File: config.mk
export PLATFORM = ihp-sg13g2
export DESIGN_NAME = rom_fetch_ctrl
export DESIGN_NICKNAME = d
export VERILOG_FILES = /design/src/rtl/fetch_pkg.sv /design/src/rtl/fetch_pc_reg.sv /design/src/rtl/rom_fetch_ctrl.sv
export SDC_FILE = /design/constraint.sdc
export NUM_CORES = 1
export LEC_CHECK = 0
export BUFFER_PORTS_ARGS = -buffer_cell sg13g2_buf_2
export CORE_MARGIN = 20
export CORE_UTILIZATION = 44
export DETAILED_ROUTE_END_ITERATION = 6
export HOLD_SLACK_MARGIN = 0.06
export PLACE_DENSITY = 0.86
export SYNTH_ARGS = -nofsm -noshare
export SYNTH_HDL_FRONTEND = slang
export SYNTH_HIERARCHICAL = 1
export SYNTH_SLANG_ARGS = --single-unit
File: constraint.sdc
create_clock -name clk -period 1.1 [get_ports clk]
set_input_delay 0 -clock clk [delete_from_list [all_inputs] [get_ports clk]]
set_output_delay 0 -clock clk [all_outputs]
set_load 0.01 [all_outputs]
File: src/rtl/fetch_pkg.sv
// Shared types and constants for the ROM instruction-fetch sequencer.
package fetch_pkg;

  localparam int FETCH_AW = 8;
  localparam int FETCH_DW = 16;

  localparam logic [15:0] HALT_WORD = 16'h0000;

  typedef enum logic [1:0] {
    IDLE  = 2'd0,
    FETCH = 2'd1,
    HALT  = 2'd2
  } fetch_state_t;

endpackage

File: src/rtl/fetch_pc_reg.sv
// Program counter: redirect load beats capture increment; otherwise holds.
// Single-cycle update, async reset to RESET_PC.
module fetch_pc_reg #(
  parameter int             AW       = 8,
  parameter logic [AW-1:0]  RESET_PC = '0
) (
  input  logic          clk,
  input  logic          rst,
  input  logic          load,
  input  logic [AW-1:0] load_val,
  input  logic          inc,
  output logic [AW-1:0] pc
);

  // Increment wraps naturally at the top of the address space.
  always_ff @(posedge clk or posedge rst) begin
    if (rst) begin
      pc <= RESET_PC;
    end else if (load) begin
      pc <= load_val;
    end else if (inc) begin
      pc <= pc + AW'(1);
    end
  end

endmodule

File: src/rtl/rom_fetch_ctrl.sv
// ROM fetch sequencer: one-entry instruction slot, first word valid one edge after entering FETCH,
// one word/cycle; slot holds under !instr_ready. FETCH_HALT_DETECT_EN enables halt on the all-zero word.
module rom_fetch_ctrl
  import fetch_pkg::*;
#(
  parameter int            AW       = FETCH_AW,
  parameter int            DW       = FETCH_DW,
  parameter logic [AW-1:0] RESET_PC = '0
) (
  input  logic          clk,
  input  logic          rst,
  input  logic          start,
  output logic [AW-1:0] rom_addr,
  input  logic [DW-1:0] rom_data,
  output logic [DW-1:0] instr,
  output logic [AW-1:0] instr_pc,
  output logic          instr_valid,
  input  logic          instr_ready,
  input  logic          redirect,
  input  logic [AW-1:0] redirect_pc,
  output logic          busy,
  output logic          halted
);

  fetch_state_t  state;
  fetch_state_t  state_nxt;
  logic [AW-1:0] pc;
  logic          slot_free;
  logic          halt_hit;
  logic          capture;

  assign slot_free = !instr_valid || instr_ready;

`ifdef FETCH_HALT_DETECT_EN
  assign halt_hit = (rom_data == DW'(HALT_WORD));
`else
  assign halt_hit = 1'b0;
`endif

  // Redirect always wins: no capture in the cycle the PC is being reloaded.
  assign capture = (state == FETCH) && !redirect && slot_free && !halt_hit;

  fetch_pc_reg #(
    .AW       (AW),
    .RESET_PC (RESET_PC)
  ) u_pc (
    .clk      (clk),
    .rst      (rst),
    .load     (redirect),
    .load_val (redirect_pc),
    .inc      (capture),
    .pc       (pc)
  );

  assign rom_addr = pc;

  always_comb begin
    state_nxt = state;
    case (state)
      IDLE:    if (start) state_nxt = FETCH;
      FETCH:   if (!redirect && slot_free && halt_hit) state_nxt = HALT;
      HALT:    if (redirect) state_nxt = FETCH;
      default: state_nxt = IDLE;
    endcase
  end

  always_ff @(posedge clk or posedge rst) begin
    if (rst) begin
      state <= IDLE;
    end else begin
      state <= state_nxt;
    end
  end

  always_ff @(posedge clk or posedge rst) begin
    if (rst) begin
      instr    <= '0;
      instr_pc <= '0;
    end else if (capture) begin
      instr    <= rom_data;
      instr_pc <= pc;
    end
  end

  // A handshake coinciding with redirect or halt is still consumed; the slot just empties.
  always_ff @(posedge clk or posedge rst) begin
    if (rst) begin
      instr_valid <= 1'b0;
    end else if (redirect) begin
      instr_valid <= 1'b0;
    end else if (capture) begin
      instr_valid <= 1'b1;
    end else if (instr_ready) begin
      instr_valid <= 1'b0;
    end
  end

  assign busy = (state == FETCH);

`ifdef FETCH_HALT_DETECT_EN
  assign halted = (state == HALT);
`else
  assign halted = 1'b0;
`endif

endmodule
==> results of run 1 <==
==> cell families (layout without fill, tap and decap cells) <==
| family | Yosys count | in the layout | share of synthesized area |
|---|---|---|---|
| AO/OA/AOI/OAI | 9 | 9 | 0.0299 |
| XOR/XNOR | 4 | 4 | 0.0212 |
| buffers and inverters | 10 | 121 | 0.0624 |
| flip-flops | 34 | 34 | 0.610 |
| multiplexers | 24 | 24 | 0.163 |
| other | 1 | 1 | 0.00266 |
| AND/OR/NAND/NOR | 32 | 32 | 0.112 |
==> power breakdown <==
part / internal [uW] / switching [uW]
combinational: 275 / 181
sequential: 1840 / 78.7
clock: 326 / 299
==> timing repair <==
item,in CTS,in global routing
gates resized for setup,0,4
hold buffers,26,0
endpoints found under the setup margin,0,5
hold endpoints to repair,26,0
==> metrics by stage <==
| stage | hold WS [ns] | TNS, ns | cell area, sq um |
|---|---|---|---|
| finish | 0.0963 | 0 | 3860 |
| floorplan | 0.0527 | 0 | 2730 |
| CTS | 0.0846 | 0 | 3840 |
| global route | 0.0896 | -0.0198 | 3860 |
| global placement | 0.167 | 0 | 3250 |
| detailed placement | 0.168 | 0 | 3250 |
==> path summary, 6_finish.rpt <==
path,to,cells past startpoint
worst min register to register,instr_valid,2
worst min-delay path,instr_valid,3
min in group asynchronous,instr_pc[2],2
worst max-delay path,u_pc/pc[3],6
worst max register to register,u_pc/pc[3],6
max in group asynchronous,instr_pc[6],3
==> state kept, by name (all words and copies together), names as in the netlist <==
name	cells
instr	16
instr_pc	8
u_pc/pc	8
instr_valid	1
state	1
==> placed cells by master (no fill, tap or decap), types with 5 or more instances in the layout <==
master and n:
dfrbpq_1 33, nand3_1 6, buf_1 11, mux2_1 19, inv_1 9, nand2_1 10
buf_4 12, o21ai_1 8, mux2_2 5, buf_2 63, dlygate4sd3_1 26
==> routing by layer <==
metal,track usage,up-vias,share of wire
Metal2,0.166,551,0.59
Metal5,0,-,0
Metal3,0.0890,11,0.41
Metal1,-,641,-
Metal4,0,0,0.0063
==> final cells by class <==
type,instances,share of cell area
sequential,34,0.432
timing repair buffer,102,0.288
multi-input combinational,69,0.230
clock buffer,10,0.0357
clock inverter,6,0.00845
inverter,3,0.00423
tie,1,0.00188
==> worst register-to-register path: cells and delay by family, from the launching register on <==
| family | cells | stage delay, ns |
|---|---|---|
| AO/OA/AOI/OAI | 1 | 0.08 |
| XOR/XNOR | 1 | 0.13 |
| buffers and inverters | 1 | 0.14 |
| flip-flops | 1 | 0.20 |
| AND/OR/NAND/NOR | 3 | 0.38 |
==> metrics.cfg, run 1 <==
[run_status]
status=finished clean

[grt]
overflow=0
grt.total_usage=0.0612
antenna_found_initial=0
grt_pass1_wl_mm=9.26
grt_pass1_vias=1330
grt_max_degree=9

[placement]
pre_cts_ws_ns=0.0549
gp_routability_congestion=0.543
hpwlAfterDp_mm=4.37
dpl.cell_count=183
place.port_buffers=62

[logic_synthesis]
syn-num-nets=143
synth_cell_types=23
ys_ff_latch=34
avgSynthCellArea_sq_um=24.0
ys_seq_area_frac=0.610
synth_largest_area_cell=dfrbpq_1
synth_ff_type=dfrbpq_1
synth_area_leaders=dfrbpq_1 (61%), mux2_1 (13%), mux2_2 (3.7%), buf_16 (3.3%), nand2_1 (2.7%)
synth.cell_area_sq_mm=0.00273
synth_commonest_cells=dfrbpq_1 (34), mux2_1 (19), nand2_1 (10)
yosysWarnings=4
synth.top_cell.area_share=0.610
synth.most_common_cell=dfrbpq_1
synthCells=114

[timing]
timing.fmax_mhz=945
hold_viol=0
finClkSkew_ns=0.00367
worstMarginPinSlew_ns=0.232
rsz0062_at_grt=yes
period_share=0.962
period_needed_ns=1.06
finalSetupViolCount=0
drv_fanout=0
slew_viol_final=0
slew_headroom=0.908
fin_ws_ns=0.0418

[worst_setup_path]
crit_fanout=6
cp.arrival_ns=1.15
path_cells=nor2b_2 > and2_1 > buf_4 > nand4_1 > xor2_1 > o21ai_1
cpLargestDelayFamily=simple AND/OR/NAND/NOR gates
crit_start=state[0]
cp_slowest_cell=dfrbpq_2
crit_required_ns=1.19
cp-end-kind=flip-flop
ff2ff_setup_slack_ns=0.04
crit_type=reg -> reg
r2r-start=state[0]
cp-start-kind=flip-flop
path_buf_inv=1
critPathMaxStageDelay_ns=0.20

[job]
maxCapViolCount=0

[clocking]
htreeDepth=3
cts_root_buf=buf_4
cts_post_setup_buffers_inserted=0
cts_tree=built
clk_latency_ns=0.22
cts_inserted_buffers=9
cts.sinks=34
clock_path_buffers=2
cts.clk_slew.worst_paths_ns=0.04

[routing]
ant_nets=0
drc=0
routed_via_density=5.35
drt_wl_total_mm=6.15
wl_metal4_microns=39
wirelength_metal2_mm=3.61
firstDrtPassIters=4
wl_per_cell_microns=27.3
initialDrtViolationCount=44
wl_metal3_mm=2.50
via_count=1203

[cells_and_area]
nNetsFinal=249
fin_cells=225
multi_input_area_sq_um=889
syn_to_final_growth_pct=41.4
regArea_sq_mm=0.00167
fillCellCount=261
drive_gt1_frac=0.364
final_util=0.653
n_antenna_cell=0

[die]
dieArea_sq_mm=0.0141
die_h_microns=119
fp-row-count=20
start_util=0.462
num_tap_cells=0
core_sq_mm=0.00591
ios=64
fp.dieW_microns=119

[pwr]
p_leak_uw=0.165
ir_drop_mv=6.80
power.total_uw=3000
power_density_mw_per_mm2=778

[hold_path]
holdCritPathClass=in -> reg
min-delay-start=redirect

Power figures use the tool's default switching activity.
==> inputs of run 2 (changes only) <==
==> constraint.sdc (replaced) <==
create_clock -name clk -period 1.1 [get_ports clk]
set_input_delay 0 -clock clk [delete_from_list [all_inputs] [get_ports clk]]
set_output_delay 0 -clock clk [all_outputs]
set_load 0.1 [all_outputs]
==> run 2 against run 1 <==
- clock power grew 2%
- final cell count shrank 0.44%
- first-iteration DRC count shrank 43%
- power grew 19%
- global-route usage grew 0.24 points
- non-clock buffer count shrank 1
==> metrics.cfg, run 2 (synthesis gave the netlist of run 1 again) <==
[timing]
finalSetupTns_ns=0  ; unchanged
period_needed_ns=1.06  ; about the same
timing.fmax_mhz=947  ; was 945 MHz
worstMarginPinSlew_ns=0.233  ; was 0.232 ns
finClkSkew_ns=0.00374  ; was 0.00367 ns
hold_viol=0  ; unchanged
slew_headroom=0.907  ; was 0.908
period_share=0.960  ; was 0.962
slew_viol_final=0  ; unchanged
drv_fanout=0  ; unchanged
fin_ws_ns=0.0442  ; was 0.0418 ns
finalSetupViolCount=0  ; unchanged
rsz0062_at_grt=no  ; was yes

[clocking]
cts_inserted_buffers=9  ; unchanged
clk_latency_ns=0.22  ; about the same
cts_post_setup_buffers_inserted=0  ; unchanged
cts_root_buf=buf_4  ; unchanged
cts.sinks=34  ; unchanged
clock_path_buffers=2  ; unchanged
htreeDepth=3  ; unchanged
cts_tree=built  ; unchanged
cts.clk_slew.worst_paths_ns=0.04  ; about the same

[worst_setup_path]
cp_slowest_cell=dfrbpq_2  ; unchanged
path_cells=nor2b_2 > and2_2 > buf_4 > buf_2 > mux2_1  ; was nor2b_2 > and2_1 > buf_4 > nand4_1 > xor2_1 > o21ai_1
cp-end-kind=flip-flop  ; unchanged
reg2regPathDepth=5  ; was 6
ff2ff_setup_slack_ns=0.04  ; about the same
r2r-start=state[0]  ; unchanged
crit_type=reg -> reg  ; unchanged
r2r-end=instr[13]  ; was u_pc/pc[3]
crit_required_ns=1.20  ; was 1.19 ns
cp.arrival_ns=1.15  ; about the same
cp-start-kind=flip-flop  ; unchanged
critPathMaxStageDelay_ns=0.20  ; about the same
crit_start=state[0]  ; unchanged
crit_fanout=8  ; was 6

[die]
core_sq_mm=0.00591  ; unchanged
start_util=0.462  ; unchanged
num_tap_cells=0  ; unchanged
dieArea_sq_mm=0.0141  ; unchanged
fp.dieW_microns=119  ; unchanged
fp-row-count=20  ; unchanged
ios=64  ; unchanged
die_h_microns=119  ; unchanged

[grt]
antenna_found_initial=0  ; unchanged
grt_util_metal3=0.0852  ; was 0.0890
grt_pass1_vias=1242  ; was 1,330
grt_pass1_wl_mm=9.27  ; was 9.26 mm
grt.total_usage=0.0636  ; was 0.0612
top_usage_layer=Metal2  ; unchanged
grt_max_degree=9  ; unchanged
use_metal2=0.182  ; was 0.166
grt.metal4_usage=0  ; unchanged
overflow=0  ; unchanged

[cells_and_area]
n_antenna_cell=0  ; unchanged
final_common_cell=buf_2  ; unchanged
reg_top3=instr (16), instr_pc (8), u_pc/pc (8)  ; unchanged
largest_reg_flops=16  ; unchanged
largest-register=instr  ; unchanged
syn_to_final_growth_pct=42.0  ; was 41.4%
mostFrequentLayoutCells=buf_2 (64), dfrbpq_1 (32), dlygate4sd3_1 (26), mux2_1 (19)  ; was buf_2 (63), dfrbpq_1 (33), dlygate4sd3_1 (26), mux2_1 (19), buf_4 (12)
drive_gt1_frac=0.379  ; was 0.364
nNetsFinal=248  ; was 249

[routing]
wl_per_cell_microns=29.0  ; was 27.3 microns
ant_nets=0  ; unchanged
firstDrtPassIters=4  ; unchanged
drc=0  ; unchanged
routed_via_density=5.46  ; was 5.35
initialDrtViolationCount=25  ; was 44
drt_wl_total_mm=6.49  ; was 6.15 mm
via_count=1224  ; was 1,203

[hold_path]
worstHoldEndpoint=instr_valid  ; unchanged
holdCritPathClass=in -> reg  ; unchanged
min-delay-start=redirect  ; unchanged
whs_path_depth=3  ; unchanged

[pwr]
ir_drop_mv=4.36  ; was 6.80 mV
p_leak_uw=0.164  ; was 0.165 uW
power_density_mw_per_mm2=922  ; was 778 mW/mm^2

[placement]
gp_routability_congestion=0.548  ; was 0.543
pre_cts_ws_ns=0.0247  ; was 0.0549 ns
hpwlAfterDp_mm=4.53  ; was 4.37 mm
place.port_buffers=62  ; unchanged

[job]
maxCapViolCount=0  ; unchanged

[run_status]
status=finished clean  ; unchanged

==> run 2: how the worst max path moves through the flow <==
stage | end | slack (ns) | cells after the start
after floorplan | u_pc/pc[5] | -0.19 | 8
after global placement | u_pc/pc[5] | 0.08 | 6
after detailed placement | instr[6] | 0.02 | 5
after CTS | instr[6] | 0.003 | 5
after global routing | instr[6] | 0.004 | 5
final | instr[13] | 0.04 | 5
==> run 2: repair_timing <==
| item | CTS | global route |
|---|---|---|
| endpoints found under the hold margin | 26 | 0 |
| setup endpoints to repair | 0 | 12 |
| gates resized for setup | 0 | 2 |
| hold buffers | 26 | 0 |
==> run 2: report_power, final <==
part           internal (uW)  switching [uW]
Sequential              1850            81.1
Clock                    326             311
Combinational            285             728
Total                   2460            1120
==> run 2: layer usage <==
metal   up-vias  routed length [microns]  share of wire
Metal1      640                        -              -
Metal2      566                     3810           0.59
Metal3       18                     2580           0.40
Metal4        0                       90          0.014
Metal5        -                        0              0
==> run 2: area by class of cell <==
cell class / instances / area [sq um]
repair buffers: 101 / 1120
flip-flops and latches: 34 / 1670
clock inverters: 6 / 32.7
inverters: 3 / 16.3
clock buffers: 10 / 138
tie cells: 1 / 7.26
multi-input cells: 69 / 891
fillers: 257 / 2040
==> run 2: worst max-delay path: cells and delay by family (launching register included) <==
| kind | cells | cell delay, ns |
|---|---|---|
| buffers and inverters | 2 | 0.29 |
| flip-flops | 1 | 0.20 |
| multiplexers | 1 | 0.20 |
| AND/OR/NAND/NOR | 2 | 0.25 |
==> run 2: stage by stage <==
stage,instances,hold slack [ns],total power [uW],cell area [sq um],util
final,224,0.0983,3580,3880,0.656
after global placement,182,0.166,2880,3280,0.555
after floorplan,114,0.0527,2680,2740,-
after detailed placement,182,0.169,2890,3280,0.555
after global routing,224,0.115,3690,3880,0.656
after CTS,224,0.0813,3570,3880,0.655
==> inputs of run 3 (changes only) <==
--- a/config.mk
+++ b/config.mk
@@ -7,10 +7,11 @@
 export LEC_CHECK = 0
 export BUFFER_PORTS_ARGS = -buffer_cell sg13g2_buf_2
 export CORE_MARGIN = 20
-export CORE_UTILIZATION = 44
+export CORE_UTILIZATION = 50
+export CTS_BUF_LIST = sg13g2_buf_4 sg13g2_buf_8
 export DETAILED_ROUTE_END_ITERATION = 6
 export HOLD_SLACK_MARGIN = 0.06
-export PLACE_DENSITY = 0.86
+export PLACE_DENSITY = 0.92
 export SYNTH_ARGS = -nofsm -noshare
 export SYNTH_HDL_FRONTEND = slang
 export SYNTH_HIERARCHICAL = 1
==> constraint.sdc (replaced) <==
create_clock -name clk -period 1.2 [get_ports clk]
set_input_delay 0 -clock clk [delete_from_list [all_inputs] [get_ports clk]]
set_output_delay 0 -clock clk [all_outputs]
set_load 0.1 [all_outputs]
==> run 3 against run 2 <==
- count of clock-buffer cells in the layout decreased by 1
- critical endpoint is now u_pc/pc[2]
- sequential share of layout area increased by 0.63 points
- first-iteration DRC count increased to 3.4 times the previous value
- fmax decreased by 6.7%
- combinational power decreased by 9%
- critical path depth unchanged
- power decreased by 8.9%
==> metrics.cfg, run 3 (synthesis gave the netlist of run 1 again) <==
[cells_and_area]
regArea_sq_mm=0.00167  ; unchanged
multi_input_area_sq_um=889  ; was 891 sq um
n_antenna_cell=0  ; unchanged
mostFrequentLayoutCells=buf_2 (65), dfrbpq_1 (32), dlygate4sd3_1 (26), mux2_1 (19)  ; was buf_2 (64), dfrbpq_1 (32), dlygate4sd3_1 (26), mux2_1 (19)
syn_to_final_growth_pct=39.9  ; was 42.0%
largest-register=instr  ; unchanged
reg_top3=instr (16), instr_pc (8), u_pc/pc (8)  ; unchanged
final_area_sq_mm=0.00382  ; was 0.00388 sq mm
fillCellCount=199  ; was 257
nNetsFinal=246  ; was 248
drive_gt1_frac=0.369  ; was 0.379
largest_reg_flops=16  ; unchanged
final_common_cell=buf_2  ; unchanged

[timing]
drv_fanout=0  ; unchanged
period_needed_ns=1.13  ; was 1.06 ns
worstMarginPinSlew_ns=0.273  ; was 0.233 ns
timing.fmax_mhz=884  ; was 947 MHz
slew_headroom=0.891  ; was 0.907
finClkSkew_ns=0.00330  ; was 0.00374 ns
finalSetupViolCount=0  ; unchanged
slew_viol_final=0  ; unchanged
rsz0062_at_grt=no  ; unchanged
fin_ws_ns=0.0689  ; was 0.0442 ns
period_share=0.943  ; was 0.960
hold_viol=0  ; unchanged

[routing]
ant_nets=0  ; unchanged
routed_via_density=5.80  ; was 5.46
drt_wl_total_mm=6.88  ; was 6.49 mm
initialDrtViolationCount=85  ; was 25
drc=0  ; unchanged
via_count=1287  ; was 1,224
firstDrtPassIters=4  ; unchanged
wl_per_cell_microns=31.0  ; was 29.0 microns

[placement]
pre_cts_ws_ns=0.0744  ; was 0.0247 ns
placed_area_sq_mm=0.00323  ; was 0.00328 sq mm
gp_routability_congestion=0.551  ; was 0.548
hpwlAfterDp_mm=4.91  ; was 4.53 mm
place.port_buffers=62  ; unchanged

[worst_setup_path]
crit_type=reg -> reg  ; unchanged
cp-start-kind=flip-flop  ; unchanged
crit_required_ns=1.27  ; was 1.20 ns
cp.arrival_ns=1.21  ; was 1.15 ns
reg2regPathDepth=5  ; unchanged
cp-end-kind=flip-flop  ; unchanged
crit_fanout=7  ; was 8

[grt]
grt_pass1_vias=1320  ; was 1,242
overflow=0  ; unchanged
antenna_found_initial=0  ; unchanged
grt_pass1_wl_mm=10.0  ; was 9.27 mm
grt.total_usage=0.0766  ; was 0.0636
grt_max_degree=9  ; unchanged

[hold_path]
holdCritPathClass=in -> reg  ; unchanged
whs_path_depth=3  ; unchanged

[die]
ios=64  ; unchanged
dieArea_sq_mm=0.0130  ; was 0.0141 sq mm
fp.dieW_microns=114  ; was 119 microns
core_sq_mm=0.00500  ; was 0.00591 sq mm
die_h_microns=114  ; was 119 microns
start_util=0.547  ; was 0.462
fp-row-count=18  ; was 20
num_tap_cells=0  ; unchanged

[pwr]
ir_drop_mv=6.33  ; was 4.36 mV
p_leak_uw=0.108  ; was 0.164 uW
power_density_mw_per_mm2=852  ; was 922 mW/mm^2

[clocking]
cts.clk_slew.worst_paths_ns=0.04  ; about the same
cts_root_buf=buf_4  ; unchanged
cts_tree=built  ; unchanged
cts.sinks=34  ; unchanged
clk_latency_ns=0.22  ; about the same
clock_path_buffers=2  ; unchanged
htreeDepth=3  ; unchanged
cts_post_setup_buffers_inserted=0  ; unchanged
cts_inserted_buffers=9  ; unchanged

[job]
maxCapViolCount=0  ; unchanged

[run_status]
status=finished clean  ; unchanged

-- run 3: final cells by class --
cell class              instances  share of cell area
clock buffers                   9              0.0342
clock inverters                 7             0.00997
inverters                       3             0.00427
multi-input cells              69               0.233
flip-flops and latches         34               0.437
tie cells                       1             0.00190
repair buffers                 99               0.280
-- run 3: timing repair --
item	in CTS	in global routing
gates resized for setup	0	2
hold endpoints to repair	26	0
hold buffers	26	0
setup endpoints to repair	0	9
-- run 3: critical path, cell delays in order (launching register included) --
cell and delay [ns]:
dfrbpq_2 0.20, nor2b_2 0.10, and2_1 0.12, nand3_1 0.26
xor2_1 0.17, o21ai_1 0.13
-- run 3: power by group --
part	internal, uW	switching, uW
sequential	1690	77.1
clock	292	275
combinational	252	671
total	2240	1020
-- run 3: routing by layer --
layer   global-route usage  wire [microns]  vias to the layer above
Metal1                   -               -                      631
Metal2               0.226            3920                      605
Metal3              0.0971            2670                       51
Metal4                   0             285                        0
Metal5                   0               0                        -
-- run 3: final timing paths --
path                                from           to  slack (ns)
worst max-delay path            state[0]   u_pc/pc[2]        0.07
min in group asynchronous            rst     state[0]        0.14
worst max register to register  state[0]   u_pc/pc[2]        0.07
max in group asynchronous            rst    instr[12]        0.77
worst min register to register  state[0]  instr_valid        0.32
worst min-delay path            redirect  instr_valid        0.10
-- run 3: per-stage QoR --
stage                     total power, uW  hold slack (ns)  std cells  setup TNS (ns)   util
after floorplan                      2460           0.0527        114          -0.389      -
after CTS                            3270           0.0902        222               0  0.764
after global placement               2620            0.165        180               0  0.646
after detailed placement             2650            0.176        180               0  0.646
after global routing                 3350           0.0881        222               0  0.765
final                                3260            0.101        222               0  0.765
